$ cat src/rtl/pipe_pkg.sv
// pipe_pkg: shared widths, FSM state enum and stage payload structs for the EX/MEM/WB pipe.
// Rev 1.0
`default_nettype none

package pipe_pkg;

   localparam int XLEN   = 32;
   localparam int REG_AW = 5;

   typedef enum logic [0:0] {
      IDLE = 1'b0,
      WAIT = 1'b1
   } state_t;

   typedef struct packed {
      logic              valid;
      logic              reg_write;
      logic              mem_to_reg;
      logic              mem_read;
      logic              mem_write;
      logic [REG_AW-1:0] rd;
      logic [XLEN-1:0]   alu_result;
      logic [XLEN-1:0]   store_data;
   } ex_mem_t;

   typedef struct packed {
      logic              reg_write;
      logic [REG_AW-1:0] rd;
      logic [XLEN-1:0]   write_data;
   } mem_wb_t;

   // x0 is hardwired to zero, so a write to it is never a real write.
   function automatic logic rd_writes(input logic we, input logic [REG_AW-1:0] rd);
      return we && (rd != '0);
   endfunction

endpackage

`default_nettype wire

$ cat src/rtl/mem_wait_fsm.sv
// mem_wait_fsm: data-memory wait tracker producing the pipeline stall (Rev 1.0).
// Optional stall counter enabled by MEM_STALL_CNT_EN.
`default_nettype none

module mem_wait_fsm
   import pipe_pkg::*;
(
   input  logic        clk_i,
   input  logic        rst_i,
   input  logic        mem_op,
   input  logic        dmem_ready_i,
   output logic        stall,
   output state_t      state
`ifdef MEM_STALL_CNT_EN
   ,
   output logic [31:0] perf_stall_cnt
`endif
);

   state_t next_state;

   always_ff @(posedge clk_i or posedge rst_i) begin
      if (rst_i) begin
         state <= IDLE;
      end else begin
         state <= next_state;
      end
   end

   // Ready is used combinationally so a zero-wait memory never stalls.
   always_comb begin
      next_state = state;
      stall      = mem_op && !dmem_ready_i;
      case (state)
         IDLE:    if (stall)        next_state = WAIT;
         WAIT:    if (dmem_ready_i) next_state = IDLE;
         default: next_state = IDLE;
      endcase
   end

`ifdef MEM_STALL_CNT_EN
   always_ff @(posedge clk_i or posedge rst_i) begin
      if (rst_i) begin
         perf_stall_cnt <= '0;
      end else if (stall && (perf_stall_cnt != 32'hFFFF_FFFF)) begin
         perf_stall_cnt <= perf_stall_cnt + 32'd1;
      end
   end
`endif

endmodule

`default_nettype wire

$ cat src/rtl/ex_mem_wb_pipe.sv
// ex_mem_wb_pipe: EX/MEM and MEM/WB pipeline registers with variable-latency dmem handshake (Rev 1.0).
// Define MEM_STALL_CNT_EN to add the perf_stall_cnt_o stall counter.
`default_nettype none

module ex_mem_wb_pipe
   import pipe_pkg::*;
(
   input  logic              clk_i,
   input  logic              rst_i,
   input  logic              ex_RegWrite_i,
   input  logic              ex_MemToReg_i,
   input  logic              ex_MemRead_i,
   input  logic              ex_MemWrite_i,
   input  logic [REG_AW-1:0] ex_Rd_i,
   input  logic [XLEN-1:0]   ex_ALUResult_i,
   input  logic [XLEN-1:0]   ex_StoreData_i,
   output logic              stall_o,
   output logic              dmem_req_o,
   output logic              dmem_we_o,
   output logic [XLEN-1:0]   dmem_addr_o,
   output logic [XLEN-1:0]   dmem_wdata_o,
   input  logic              dmem_ready_i,
   input  logic [XLEN-1:0]   dmem_rdata_i,
   output logic              RegWrite_p_o,
   output logic [REG_AW-1:0] Rd_p_o,
   output logic [XLEN-1:0]   Result_p_o,
   output logic              RegWrite_pp_o,
   output logic [REG_AW-1:0] Rd_pp_o,
   output logic [XLEN-1:0]   WriteData_pp_o
`ifdef MEM_STALL_CNT_EN
   ,
   output logic [31:0]       perf_stall_cnt_o
`endif
);

   ex_mem_t ex_mem_q;
   ex_mem_t ex_mem_d;
   mem_wb_t mem_wb_q;
   mem_wb_t mem_wb_d;
   logic    mem_op;
   logic    stall;
   state_t  state;

   // Store wins over a conflicting load, and a store never writes a register.
   always_comb begin
      ex_mem_d            = '0;
      ex_mem_d.valid      = 1'b1;
      ex_mem_d.reg_write  = ex_RegWrite_i && !ex_MemWrite_i;
      ex_mem_d.mem_to_reg = ex_MemToReg_i;
      ex_mem_d.mem_read   = ex_MemRead_i && !ex_MemWrite_i;
      ex_mem_d.mem_write  = ex_MemWrite_i;
      ex_mem_d.rd         = ex_Rd_i;
      ex_mem_d.alu_result = ex_ALUResult_i;
      ex_mem_d.store_data = ex_StoreData_i;
   end

   assign mem_op = ex_mem_q.valid && (ex_mem_q.mem_read || ex_mem_q.mem_write);

   always_comb begin
      mem_wb_d            = '0;
      mem_wb_d.reg_write  = ex_mem_q.valid && rd_writes(ex_mem_q.reg_write, ex_mem_q.rd);
      mem_wb_d.rd         = ex_mem_q.rd;
      mem_wb_d.write_data = ex_mem_q.mem_to_reg ? dmem_rdata_i : ex_mem_q.alu_result;
   end

   mem_wait_fsm u_fsm (
      .clk_i          (clk_i),
      .rst_i          (rst_i),
      .mem_op         (mem_op),
      .dmem_ready_i   (dmem_ready_i),
      .stall          (stall),
      .state          (state)
`ifdef MEM_STALL_CNT_EN
      ,
      .perf_stall_cnt (perf_stall_cnt_o)
`endif
   );

   // While stalled EX/MEM holds its request and MEM/WB takes a bubble.
   always_ff @(posedge clk_i or posedge rst_i) begin
      if (rst_i) begin
         ex_mem_q <= '0;
         mem_wb_q <= '0;
      end else if (stall) begin
         mem_wb_q <= '0;
      end else begin
         ex_mem_q <= ex_mem_d;
         mem_wb_q <= mem_wb_d;
      end
   end

   assign stall_o        = stall;
   assign dmem_req_o     = mem_op;
   assign dmem_we_o      = mem_op && ex_mem_q.mem_write;
   assign dmem_addr_o    = ex_mem_q.alu_result;
   assign dmem_wdata_o   = ex_mem_q.store_data;

   assign RegWrite_p_o   = ex_mem_q.valid && rd_writes(ex_mem_q.reg_write, ex_mem_q.rd);
   assign Rd_p_o         = ex_mem_q.rd;
   assign Result_p_o     = ex_mem_q.alu_result;

   assign RegWrite_pp_o  = rd_writes(mem_wb_q.reg_write, mem_wb_q.rd);
   assign Rd_pp_o        = mem_wb_q.rd;
   assign WriteData_pp_o = mem_wb_q.write_data;

   // A pending request is never withdrawn while waiting.
   a_req_held : assert property (@(posedge clk_i) disable iff (rst_i) (state == WAIT) |-> mem_op);

endmodule

`default_nettype wire

$ cat config.mk
export PLATFORM = ihp-sg13g2
export DESIGN_NAME = ex_mem_wb_pipe
export DESIGN_NICKNAME = d
export VERILOG_FILES = /design/src/rtl/pipe_pkg.sv /design/src/rtl/mem_wait_fsm.sv /design/src/rtl/ex_mem_wb_pipe.sv
export SDC_FILE = /design/constraint.sdc
export NUM_CORES = 1
export LEC_CHECK = 0
export BUFFER_PORTS_ARGS = -buffer_cell sg13g2_buf_1
export CELL_PAD_IN_SITES_DETAIL_PLACEMENT = 1
export CELL_PAD_IN_SITES_GLOBAL_PLACEMENT = 2
export CORE_AREA = 20 20 169 231
export DETAILED_ROUTE_END_ITERATION = 8
export DIE_AREA = 0 0 189 251
export HOLD_SLACK_MARGIN = 0.06
export PLACE_DENSITY_LB_ADDON = 0.1
export SLEW_MARGIN = 20
export SYNTH_ARGS = -nofsm -noshare
export SYNTH_HDL_FRONTEND = slang
export SYNTH_SLANG_ARGS = --single-unit
$ cat constraint.sdc
create_clock -name clk_i -period 3.1 [get_ports clk_i]
set_input_delay 0.465 -clock clk_i [delete_from_list [all_inputs] [get_ports clk_i]]
set_output_delay 0.465 -clock clk_i [all_outputs]
set_load 0.02 [all_outputs]
== Word-level counts from Yosys, hierarchy flattened ==
Cells that the tools add are included.

* Register bits: 112
* Input port bits: 108

* Multiplexer cells: 2
* Reductions and logical operators: 13

{| class="wikitable"
|+ Operators by type and width
! operator !! count
|-
| $mux W38 || 1
|-
| $mux W32 || 1
|-
| $reduce_bool A5 Y1 || 2
|-
| $logic_and A1 B1 Y1 || 8
|-
| $logic_not A1 Y1 || 2
|-
| $logic_or A1 B1 Y1 || 1
|}

== Depth between registers and ports, before layout ==
Gate-level depths: netlist of the first run.

* Word-level depth: 4
* Depth in mapped cells: 5
* Depth with buffers taken out: 3

== Modules after synthesis ==
From an unflattened synthesis of the first run, not the netlist that was laid out.

* Cells, all modules: 468
* Area total of the unflattened synthesis: 9315.1 um^2

{| class="wikitable"
|+ By module, submodules not included
! module !! times used !! cells an instance !! area an instance (um^2) !! seq. area each (um^2)
|-
| ex_mem_wb_pipe || 1 || 463 || 9229.9 || 5486.7
|-
| mem_wait_fsm || 1 || 5 || 85.3 || 49.0
|}

== Least setup slack after synthesis of the first run ==
No wires, ideal clock.

* Kind: input -> output
* From: input dmem_ready_i
* To: output stall_o
* Arrival time: 0.887 ns
* Setup slack: 1.748 ns
* Stages: 4
* Cells stage by stage: nor2b_2 > nor2b_2 > buf_8 > buf_2

* Longest elaborated chain between the ends: 2

{| class="wikitable"
|+ RTL lines
! what !! RTL line !! text
|-
| start: declaration || ex_mem_wb_pipe.sv:22 || <nowiki>input logic dmem_ready_i,</nowiki>
|-
| $logic_not A1 Y1 || mem_wait_fsm.sv:33 || <nowiki>stall = mem_op && !dmem_ready_i;</nowiki>
|-
| $logic_and A1 B1 Y1 || mem_wait_fsm.sv:33 ||
|-
| end: declaration || ex_mem_wb_pipe.sv:17 || <nowiki>output logic stall_o,</nowiki>
|}

No other way between the ends.

== Worst setup path after layout of the first run ==
* From: register ex_mem_q[73] (netlist name)
* To: output stall_o

* Longest elaborated chain between the ends: 2

{| class="wikitable"
|+ RTL lines
! what !! RTL line !! text
|-
| start: declaration || ex_mem_wb_pipe.sv:36 || <nowiki>ex_mem_t ex_mem_q;</nowiki>
|-
| start signal: assignment || ex_mem_wb_pipe.sv:87 || <nowiki>ex_mem_q <= ex_mem_d;</nowiki>
|-
| $logic_and A1 B1 Y1 || ex_mem_wb_pipe.sv:57 || <nowiki>assign mem_op = ex_mem_q.valid && (ex_mem_q.mem_read || ex_mem_q.mem_write);</nowiki>
|-
| $logic_and A1 B1 Y1 || mem_wait_fsm.sv:33 ||
|}

No other way between the ends.

==> metrics.log, run 1 <==
INFO  metric run_status = finished with violations
INFO  metric failed_checks = max-fanout violations
INFO  metric number_of_max_fanout_violations_in_the_final_report = 1
INFO  metric worst_setup_path_start_kind = flop
INFO  metric grt_pass1_wl = 31.7 mm
INFO  metric synth_area = 9100 um^2
INFO  metric final_clock_period_utilization_by_the_worst_path = 52.8%
INFO  metric worst-endpoint-required = 2.63 ns
INFO  metric fin_total_pwr = 3710 uW
INFO  metric critical_path_max_stage_delay = approximately 0.21 ns
INFO  metric antenna_found_initial = 0
INFO  metric ctsResizeCount = 0
INFO  metric transition_time_of_the_tightest_slew_check_pin = 0.235 ns
INFO  metric row_count = 55
INFO  metric overflow_left_after_global_routing = 0
INFO  metric gpl.final_weighted_congestion = 0.588
INFO  metric setup_tns = 0 ns
INFO  metric clock_tree.root_cell = sg13g2_buf_8
INFO  metric port_buffers = 250
INFO  metric number_of_distinct_library_cells_after_synthesis = 18
INFO  metric power_density = 346 nW/um^2
INFO  metric worst_setup_path_end_kind = output pin
INFO  metric detail_placement_hpwl = 18.5 mm
INFO  metric synthToLayoutAreaGrowth = 17.9%
INFO  metric vdd_ir_drop_max = 2.15 mV
INFO  metric die-area = approximately 47000 um^2
INFO  metric cap_violations = 0
INFO  metric ys_seq_elements = 112
INFO  metric detail_route.first_pass.iterations = 4
INFO  metric synth_seq_area_share = 60.3%
INFO  metric die_width = 189 um
INFO  metric timing.final.crit_period = roughly 1.6 ns
INFO  metric ioPinCount = 251
INFO  metric core_area = roughly 31000 um^2
INFO  metric critPathArrivalTime = 1.17 ns
INFO  metric net_count_of_the_finished_layout = 729
INFO  metric ctsHtreeMaxLevel = 4
INFO  metric critPathMaxFanout = 6
INFO  metric syn-instance-count = 462
INFO  metric grt_setup_unrepaired = no
INFO  metric max_clock_freq = 611 MHz
INFO  metric drt-vias-per-instance = 5.32
INFO  metric hold_bufs_inserted_after_cts = 0
INFO  metric critical-path-slowest-cell = sg13g2_dfrbpq_1
INFO  metric metal4RoutedLength = 24 um
INFO  metric cts_tree = built
INFO  metric ys.warnings.count = 1
INFO  metric postSynthAreaPerCell = 19.7 um^2
INFO  metric critical_path.n_buffers_inverters = 2
INFO  metric clkSlewWorstSetupHoldPaths = 0.03 ns
INFO  metric timing_worst_setup_path_type = reg -> out
INFO  metric synth.net_count = 570
INFO  metric dr.first_iter.drc_count = between 60 and 70
INFO  metric finalSetupViolations = 0
INFO  metric mostFrequentLayoutCell = sg13g2_buf_1
INFO  metric chipHeight = 251 um
INFO  metric timing.final.hold_violations = 0
INFO  metric wirelength_metal2 = ~12 mm
INFO  metric first_global_vias = approximately 3900
INFO  metric routed_wirelength = 21.8 mm
INFO  metric initial_core_util = 29.4%
INFO  metric cts_max_path_buffers = 2
INFO  metric leading_cell_types_in_the_layout_fill_and_taps_excluded = sg13g2_buf_1, sg13g2_dfrbpq_1, sg13g2_mux2_1, sg13g2_nor2b_1, sg13g2_nor2_1
INFO  metric relative_slew_slack = 90.6%
INFO  metric wl_per_cell = 35.2 um
INFO  metric global_route.usage.total = 6.24%
INFO  metric numClockSinks = approximately 110
INFO  metric detailroute.via_count = between 3000 and 4000
INFO  metric finalMaxSlewViolations = 0
INFO  metric grt_max_degree = 17
INFO  metric tapCellCount = 0
INFO  metric layout-drive-gt1-share = 3.07%
INFO  metric post-route-drc-count = 0
INFO  metric drtAntennaViolNets = 0
INFO  metric routed-wl-metal3 = a little over 10 mm
INFO  metric worstPathCellList = nor2b_2 -> nor2b_2 -> buf_1 -> buf_1
INFO  metric post-cts-setup-buffer-count = 0
INFO  metric clkLatencyLatePin = 0.29 ns
INFO  metric fin_skew = 0.00263 ns
INFO  metric p_leak = 1.28 uW
INFO  metric cts_buffers = 17
INFO  metric timing.hold.worst.class = reg -> reg
INFO  metric path_delay_family = simple AND/OR/NAND/NOR gates
INFO  metric ant_diodes = 0
==> power breakdown <==
group	total, uW	internal (uW)	switching, uW
clock	1180	772	408
combinational	401	161	240
sequential	2130	2080	48.7
==> flip-flops by register name, summed over array words and instances, names as in the netlist <==
register        flops
Result_p_o         32
WriteData_pp_o     32
dmem_wdata_o       32
Rd_p_o              5
Rd_pp_o             5
ex_mem_q            5
mem_wb_q            1
==> cell usage after synthesis <==
library cell | count | area (um^2)
sg13g2_a21o_1 | 1 | 12.7
sg13g2_a21oi_1 | 32 | 290
sg13g2_and2_1 | 3 | 27.2
sg13g2_buf_1 | 145 | 1050
sg13g2_buf_2 | 4 | 36.3
sg13g2_buf_8 | 8 | 189
sg13g2_dfrbpq_1 | 112 | 5490
sg13g2_inv_1 | 1 | 5.44
sg13g2_mux2_1 | 71 | 1290
sg13g2_nand2_1 | 2 | 14.5
sg13g2_nand2b_1 | 2 | 18.1
sg13g2_nor2_1 | 34 | 247
sg13g2_nor2b_1 | 40 | 363
sg13g2_nor2b_2 | 2 | 25.4
sg13g2_nor3_1 | 1 | 9.07
sg13g2_nor4_1 | 2 | 21.8
sg13g2_o21ai_1 | 1 | 9.07
sg13g2_tiehi | 1 | 7.26
==> path summary, 6_finish.rpt <==
| kind | from | endpoint | slack [ns] | cells after the start |
|---|---|---|---|---|
| max in group asynchronous | rst_i | Result_p_o[12] | 1.84 | 5 |
| worst min register to register | ex_mem_q[72] | mem_wb_q[37] | 0.30 | 2 |
| worst max-delay path | ex_mem_q[73] | stall_o | 1.46 | 4 |
| min in group asynchronous | rst_i | Rd_pp_o[4] | 0.65 | 3 |
| worst max register to register | ex_mem_q[73] | dmem_wdata_o[16] | 1.61 | 6 |
| worst min-delay path | ex_mem_q[72] | mem_wb_q[37] | 0.30 | 2 |
==> per-stage QoR <==
stage | utilization [%] | cell area, um^2 | instances | setup WS, ns | hold WS, ns
after floorplan | - | 9100 | 462 | 0.505 | 0.270
after global placement | 32.3 | 9980 | 602 | 1.32 | 0.291
after detailed placement | 32.3 | 9980 | 602 | 1.28 | 0.285
after CTS | 34.7 | 10700 | 619 | 1.35 | 0.301
after global routing | 34.7 | 10700 | 619 | 1.27 | 0.320
final | 34.7 | 10700 | 619 | 1.46 | 0.298
==> worst register-to-register path: stages, from the launching register on <==
cell and delay [ns]:
sg13g2_dfrbpq_1 0.21, sg13g2_nor2b_2 0.14, sg13g2_nor2b_2 0.20, sg13g2_buf_1 0.23, sg13g2_buf_1 0.20, sg13g2_buf_1 0.19
sg13g2_mux2_1 0.20
==> kinds of logic (layout without fill, tap and decap cells) <==
family | count (synthesis) | after routing | synth area share [%]
multiplexers | 71 | 71 | 14.2
AND/OR/NAND/NOR | 86 | 86 | 7.97
flip-flops | 112 | 112 | 60.3
AO/OA/AOI/OAI | 34 | 34 | 3.43
buffers and inverters | 158 | 315 | 14.1
other | 1 | 1 | 0.0797
==> final cells by class <==
cell class | instances | area [um^2]
Multi-Input combinational cell | 191 | 2330
Sequential cell | 112 | 5490
Clock buffer | 17 | 749
Fill cell | 2162 | 20200
Timing Repair Buffer | 297 | 2160
Tie cell | 1 | 7.26
Inverter | 1 | 5.44
==> routing by layer <==
metal	global-route usage [%]	vias to the layer above	share of wire [%]
Metal2	15.3	1516	53
Metal3	10.3	7	47
Metal5	0	-	0
Metal1	-	1772	-
Metal4	0	0	0.11
No activity file was read; power rests on OpenSTA's default activity.
==> run 2: changes to the inputs <==
Clock period 3.1 ns to 1.6 ns, I/O delays scaled along.
==> run 2 against run 1 <==
  * The run still ends with max-fanout violations unresolved
  * Clock power is 93% higher
  * Flip-flop and latch count stayed put
  * Setup slack worse by 1.3 ns
  * Combinational power is 96% higher
  * Non-clock buffer count is 11 higher
  * Register-to-register slack worse by 1.3 ns
  * Clock skew is 0.0063 ns higher
  * Worst hold slack worse by 0.18 ns
==> metrics.log, run 2 (synthesized netlist as in run 1, its figures left out) <==
INFO  metric run_status = finished with violations
INFO  metric failed_checks = max-fanout violations
INFO  metric cts_max_path_buffers = 2 (unchanged)
INFO  metric fin_cells = 630 (+1.8%)
INFO  metric detail_route.first_pass.iterations = 4 (unchanged)
INFO  metric finalSetupViolations = 0 (unchanged)
INFO  metric ioPinCount = 251 (unchanged)
INFO  metric place.detailed.instances = 613 (+1.8%)
INFO  metric synthToLayoutAreaGrowth = 19.1%
INFO  metric ctsHtreeMaxLevel = 4 (unchanged)
INFO  metric overflow_left_after_global_routing = 0 (unchanged)
INFO  metric worst-endpoint-required = 1.36 ns (-1.27 ns)
INFO  metric first_global_vias = 3934 (+2.0%)
INFO  metric worst_setup_path_end_kind = output pin
INFO  metric critPathArrivalTime = 1.20 ns (+0.03 ns)
INFO  metric grt_setup_unrepaired = no
INFO  metric p_leak = 1.27 uW (-0.57%)
INFO  metric timing_worst_setup_path_type = reg -> out
INFO  metric die_width = 189 um (unchanged)
INFO  metric detail_placement_hpwl = 18.3 mm (-1.1%)
INFO  metric finalInstanceArea = 10800 um^2 (+1.0%)
INFO  metric relative_slew_slack = 90.8% (+0.15 points)
INFO  metric net_count_of_the_finished_layout = 740 (+1.5%)
INFO  metric critical_path_max_stage_delay = 0.22 ns (about the same)
INFO  metric max_clock_freq = just under 700 MHz
INFO  metric drt-vias-per-instance = 5.27 (-1.0%)
INFO  metric timing.hold.worst.class = in -> reg
INFO  metric clkLatencyLatePin = 0.30 ns (about the same)
INFO  metric row_count = 55 (unchanged)
INFO  metric number_of_max_fanout_violations_in_the_final_report = 1 (unchanged)
INFO  metric power_density = 663 nW/um^2 (+92%)
INFO  metric finalMaxSlewViolations = 0 (unchanged)
INFO  metric global_route.usage.total = 6.26% (+0.019 points)
INFO  metric post-route-drc-count = 0 (unchanged)
INFO  metric vdd_ir_drop_max = 7.64 mV (+250%)
INFO  metric timing.final.hold_violations = 0 (unchanged)
INFO  metric leading_cell_types_in_the_layout_fill_and_taps_excluded = sg13g2_buf_1, sg13g2_dfrbpq_1, sg13g2_mux2_1, sg13g2_nor2b_1, sg13g2_nor2_1
INFO  metric r2r-start = ex_mem_q[73]
INFO  metric cts_tree = built
INFO  metric timing.hold.worst.start = ex_MemRead_i
INFO  metric worstPathCellList = nor2b_2 -> nor2b_2 -> buf_8 -> buf_2 -> buf_1
INFO  metric gpl.final_weighted_congestion = 0.567 (-3.5%)
INFO  metric numClockSinks = 112 (unchanged)
INFO  metric hold_bufs_inserted_after_cts = 0 (unchanged)
INFO  metric grt_max_degree = 17 (unchanged)
INFO  metric core_area = 30900 um^2 (unchanged)
INFO  metric endpoint_of_the_worst_hold_timing_path = ex_mem_q[70]
INFO  metric critical-path-slowest-cell = sg13g2_dfrbpq_1
INFO  metric cts_buffers = 17 (unchanged)
INFO  metric tapCellCount = 0 (unchanged)
INFO  metric final_clock_period_utilization_by_the_worst_path = 89.9%
INFO  metric reg2regPathDepth = 6 (unchanged)
INFO  metric grt_pass1_wl = 31.7 mm (about the same)
INFO  metric drtAntennaViolNets = 0 (unchanged)
INFO  metric wl_per_cell = 34.5 um (-1.9%)
INFO  metric routed_wirelength = 21.8 mm (-0.19%)
INFO  metric worst_hold_path.num_cells = 3 (+1)
INFO  metric ant_diodes = 0 (unchanged)
INFO  metric setup_tns = 0 ns (unchanged)
INFO  metric fin_worst_hold_slack = 0.116 ns (-0.182 ns)
INFO  metric post-cts-setup-buffer-count = 0 (unchanged)
INFO  metric timing.final.crit_period = 1.44 ns
INFO  metric post-route-util = 35.0% (+0.36 points)
INFO  metric worst_setup_path_start_kind = flop
INFO  metric r2r_setup_slack = 0.34 ns (-1.27 ns)
INFO  metric clkSlewWorstSetupHoldPaths = 0.03 ns (about the same)
INFO  metric initial_core_util = 29.4% (unchanged)
INFO  metric r2r_endpoint = dmem_wdata_o[25]
INFO  metric path_delay_family = buffers and inverters
INFO  metric chipHeight = 251 um (unchanged)
INFO  metric antenna_found_initial = 0 (unchanged)
INFO  metric transition_time_of_the_tightest_slew_check_pin = 0.231 ns (-0.00375 ns)
INFO  metric critical_path.most_common_cell = sg13g2_nor2b_2
INFO  metric critPathMaxFanout = 8 (+2)
INFO  metric cap_violations = 0 (unchanged)
INFO  metric detailroute.via_count = 3320 (+0.76%)
INFO  metric die-area = 47400 um^2 (unchanged)
INFO  metric dr.first_iter.drc_count = 91 (+40%)
INFO  metric detailed_place.area = 10100 um^2 (+1.1%)
INFO  metric layout-drive-gt1-share = 4.60% (+1.5 points)
INFO  metric clock_tree.root_cell = sg13g2_buf_8
INFO  metric fin_skew = 0.00892 ns (+0.00629 ns)
INFO  metric mostFrequentLayoutCell = sg13g2_buf_1
INFO  metric critical_path.n_buffers_inverters = 3 (+1)
INFO  metric ctsResizeCount = 0 (unchanged)
INFO  metric port_buffers = 250 (unchanged)
## run 2: cell type report
class | count | area (um^2)
Fill cell | 2167 | 20100
Sequential cell | 112 | 5490
Multi-Input combinational cell | 191 | 2330
Timing Repair Buffer | 308 | 2270
Clock buffer | 17 | 749
Inverter | 1 | 7.26
Tie cell | 1 | 7.26
## run 2: stage by stage
step | total power, uW | worst slack, ns
floorplan | 4730 | 0.171
global placement | 4960 | 0.376
detailed placement | 4970 | 0.316
CTS | 7290 | 0.142
global route | 7470 | 0.0373
finish | 7190 | 0.161
## run 2: power breakdown
group / internal [uW] / switching (uW) / total, uW
clock network: 1500 / 784 / 2280
registers: 4020 / 95.1 / 4120
logic: 322 / 465 / 787
total: 5840 / 1340 / 7190
## run 2: worst max-delay path by stage
stage / cells after the start / start / slack (ns) / endpoint
floorplan: 1 / rst_i / 0.17 / Rd_p_o[0]
global placement: 7 / dmem_ready_i / 0.38 / dmem_wdata_o[26]
detailed placement: 7 / dmem_ready_i / 0.32 / dmem_wdata_o[25]
CTS: 5 / ex_mem_q[73] / 0.14 / stall_o
global route: 5 / ex_mem_q[73] / 0.04 / stall_o
finish: 5 / ex_mem_q[73] / 0.16 / stall_o
## run 2: metal layers
| metal | wire (um) | vias up | global-route usage, % |
|---|---|---|---|
| Metal5 | 0 | - | 0 |
| Metal4 | 15 | 0 | 0 |
| Metal3 | 10600 | 4 | 10.7 |
| Metal1 | - | 1800 | - |
| Metal2 | 11200 | 1516 | 14.9 |
## run 2: worst reg2reg max path, delay by kind of cell (launching register included)
kind / cells / stage delay (ns)
buffers and inverters: 3 / 0.41
DFF: 1 / 0.22
and+or+nand+nor: 2 / 0.29
muxes: 1 / 0.20
==> run 3: changes to the inputs <==
Settings changed: CORE_AREA 20 20 169 231 to 20 20 174 238, DIE_AREA 0 0 189 251 to 0 0 194 258.
Clock period 1.6 ns to 1.3 ns, I/O delays scaled along.
==> run 3 against run 2 <==
  * The run still ends with max-fanout violations unresolved
  * First-iteration DRC count rose by 6.6%
  * Cell count increased by 7.3%
  * Design area grew 7.8%
  * Combinational power rose by 36%
  * Core utilization increased by 0.90 points
  * Worst hold slack lost 0.031 ns
  * Routed wire length up 2.4%
  * Clock power is 23% higher
  * Critical path type unchanged
  * Critical endpoint is now RegWrite_p_o
  * Highest routed layer unchanged
==> metrics.log, run 3 (synthesized netlist as in run 1, its figures left out) <==
INFO  metric tapCellCount = 0 (unchanged)
INFO  metric core_area = 32500 um^2 (+5.1%)
INFO  metric r2r_endpoint = dmem_wdata_o[13]
INFO  metric routed_wirelength = 22.3 mm (+2.4%)
INFO  metric detail_route.first_pass.iterations = 4 (unchanged)
INFO  metric initial_core_util = 28.0% (-1.4 points)
INFO  metric power_frac_clock = 31.4% (-0.3 points)
INFO  metric timing_worst_setup_path_type = reg -> out
INFO  metric mostFrequentLayoutCell = sg13g2_buf_1
INFO  metric p_leak = 1.33 uW (+5.1%)
INFO  metric antenna_found_initial = 0 (unchanged)
INFO  metric detail_placement_hpwl = 18.6 mm (+1.5%)
INFO  metric r2r_setup_slack = 0.18 ns (-0.16 ns)
INFO  metric gpl.final_weighted_congestion = 0.561 (-1.1%)
INFO  metric power_switching_share = 18.6% (-0.11 points)
INFO  metric power_switching = 1660 uW (+24%)
INFO  metric critical_path_max_stage_delay = 0.20 ns (-0.02 ns)
INFO  metric cap_violations = 0 (unchanged)
INFO  metric worst_setup_path_start_kind = flop
INFO  metric ctsHtreeMaxLevel = 4 (unchanged)
INFO  metric timing.final.crit_period = 1.19 ns
INFO  metric power_density = 766 nW/um^2 (+15%)
INFO  metric power.combinational.fraction = 12.0% (+1.1 points)
INFO  metric timing.final.hold_violations = 0 (unchanged)
INFO  metric dp_worst_setup_slack = 0.176 ns (-0.139 ns)
INFO  metric transition_time_of_the_tightest_slew_check_pin = 0.240 ns (+0.00913 ns)
INFO  metric die_width = 194 um (+2.6%)
INFO  metric grt_pass1_wl = 31.4 mm (-0.93%)
INFO  metric drtAntennaViolNets = 0 (unchanged)
INFO  metric endpoint_of_the_worst_hold_timing_path = WriteData_pp_o[5]
INFO  metric detailroute.via_count = 3424 (+3.1%)
INFO  metric post-cts-setup-buffer-count = 0 (unchanged)
INFO  metric worst_hold_path.num_cells = 3 (unchanged)
INFO  metric worstPathCellList = nor4_1 -> nor2b_2 -> nor2_1 -> buf_1
INFO  metric first_global_vias = 3944 (+0.25%)
INFO  metric critical_path_cell_count = 4 (-1)
INFO  metric cts_buffers = 17 (unchanged)
INFO  metric fin_worst_hold_slack = 0.0850 ns (-0.0310 ns)
INFO  metric setup_tns = 0 ns (unchanged)
INFO  metric path_delay_family = simple AND/OR/NAND/NOR gates
INFO  metric port_buffers = 250 (unchanged)
INFO  metric run_status = finished with violations
INFO  metric net_count_of_the_finished_layout = 786 (+6.2%)
INFO  metric critical_path.n_buffers_inverters = 1 (-2)
INFO  metric overflow_left_after_global_routing = 0 (unchanged)
INFO  metric wl_per_cell = 33.0 um (-4.6%)
INFO  metric numClockSinks = 112 (unchanged)
INFO  metric critical-path-slowest-cell = sg13g2_dfrbpq_1
INFO  metric reg2regPathDepth = 6 (unchanged)
INFO  metric global_route.usage.total = 5.89% (-0.37 points)
INFO  metric drt-vias-per-instance = 5.07 (-3.9%)
INFO  metric seqPwrFrac = 56.7% (-0.6 points)
INFO  metric layout-drive-gt1-share = 5.92% (+1.3 points)
INFO  metric leading_cell_types_in_the_layout_fill_and_taps_excluded = sg13g2_buf_1, sg13g2_dfrbpq_1, sg13g2_mux2_1, sg13g2_dlygate4sd3_1, sg13g2_nor2b_1
INFO  metric number_of_max_fanout_violations_in_the_final_report = 1 (unchanged)
INFO  metric failed_checks = max-fanout violations
INFO  metric ant_diodes = 0 (unchanged)
INFO  metric clkSlewWorstSetupHoldPaths = 0.03 ns (about the same)
INFO  metric timing.hold.worst.start = dmem_rdata_i[5]
INFO  metric power.internal = 7280 uW (+25%)
INFO  metric finalMaxSlewViolations = 0 (unchanged)
INFO  metric timing.hold.worst.class = in -> reg
INFO  metric cts_max_path_buffers = 2 (unchanged)
INFO  metric synthToLayoutAreaGrowth = 28.4%
INFO  metric vdd_ir_drop_max = 4.96 mV (-35%)
INFO  metric finalSetupViolations = 0 (unchanged)
INFO  metric nFillCells = 2226 (+2.7%)
INFO  metric fin_total_pwr = 8950 uW (+24%)
INFO  metric fin_skew = 0.0130 ns (+0.00404 ns)
INFO  metric grt_setup_unrepaired = no
INFO  metric launch_point_of_the_critical_path = Rd_p_o[1]
INFO  metric max_clock_freq = approximately 840 MHz
INFO  metric relative_slew_slack = 90.4% (-0.36 points)
INFO  metric worst_slack = 0.115 ns (-0.0467 ns)
INFO  metric final_clock_period_utilization_by_the_worst_path = 91.2%
INFO  metric worst_setup_path_end_kind = output pin
INFO  metric ioPinCount = 251 (unchanged)
INFO  metric cts_tree = built
INFO  metric grt_max_degree = 17 (unchanged)
INFO  metric r2r-start = ex_mem_q[73]
INFO  metric critPathArrivalTime = 0.99 ns (-0.21 ns)
INFO  metric post-route-drc-count = 0 (unchanged)
INFO  metric chipHeight = 258 um (+2.8%)
INFO  metric critPathMaxFanout = 4 (-4)
INFO  metric clock_tree.root_cell = sg13g2_buf_8
INFO  metric clkLatencyLatePin = 0.31 ns (about the same)
INFO  metric dr.first_iter.drc_count = 97 (+6.6%)
INFO  metric worst-endpoint-required = 1.11 ns (-0.25 ns)
INFO  metric die-area = 50100 um^2 (+5.5%)
INFO  metric post-route-util = 35.9% (+0.90 points)
INFO  metric row_count = 56 (+1.8%)
## run 3: cell count changes in the layout (fill, tap and decap cells not counted), moves of 3 or more
cell	previous run	this run
sg13g2_dlygate4sd3_1	0	45
sg13g2_buf_1	299	291
sg13g2_buf_8	2	7
sg13g2_buf_2	8	11
## run 3: layout make-up
cell class	instances	area (um^2)	share of cell area, %
repair buffers	354	3100	26.5
inverters	1	10.9	0.0931
clock buffers	17	749	6.41
flip-flops and latches	112	5490	47.0
tie cells	1	7.26	0.0621
multi-input cells	191	2330	19.9
## run 3: worst reg2reg max path: stages (launching register included)
cell	delay [ns]
sg13g2_dfrbpq_2	0.20
sg13g2_nor2b_2	0.12
sg13g2_nor2b_2	0.15
sg13g2_buf_8	0.11
sg13g2_buf_8	0.07
sg13g2_buf_1	0.16
sg13g2_mux2_1	0.20
## run 3: worst max path at each step
stage	slack, ns	end
3_5_place_dp	0.18	dmem_wdata_o[14]
4_1_cts	0.009	stall_o
6_report	0.11	RegWrite_p_o
3_3_place_gp	0.20	WriteData_pp_o[26]
2_1_floorplan	0.41	Rd_p_o[0]
5_1_grt	0.02	RegWrite_p_o
## run 3: repair_timing
action                                  in CTS  in global routing
endpoints found under the setup margin       1                  2
gates resized for setup                      1                  4
hold endpoints to repair                    16                 29
hold buffers                                16                 29
## run 3: power by group through the flow
stage          sequential [uW]  combinational, uW  clock [uW]
6_report                  5070               1070        2810
5_1_grt                   5100               1180        3020
4_1_cts                   5080               1050        2880
3_5_place_dp              5120               1010           0
3_3_place_gp              5110               1010           0
2_1_floorplan             5050                759           0
## run 3: per-layer routing
metal,routed length (um),up-vias,part of all wire [%],global-route usage [%]
Metal3,10600,8,47,9.95
Metal4,60,0,0.27,0
Metal5,0,-,0,0
Metal2,11700,1519,52,14.0
Metal1,-,1897,-,-
## run 3: through the flow
step / std cells / instance area [um^2]
6_report: 676 / 11700
5_1_grt: 676 / 11700
4_1_cts: 647 / 11200
3_5_place_dp: 614 / 10200
3_3_place_gp: 614 / 10200
2_1_floorplan: 462 / 9110
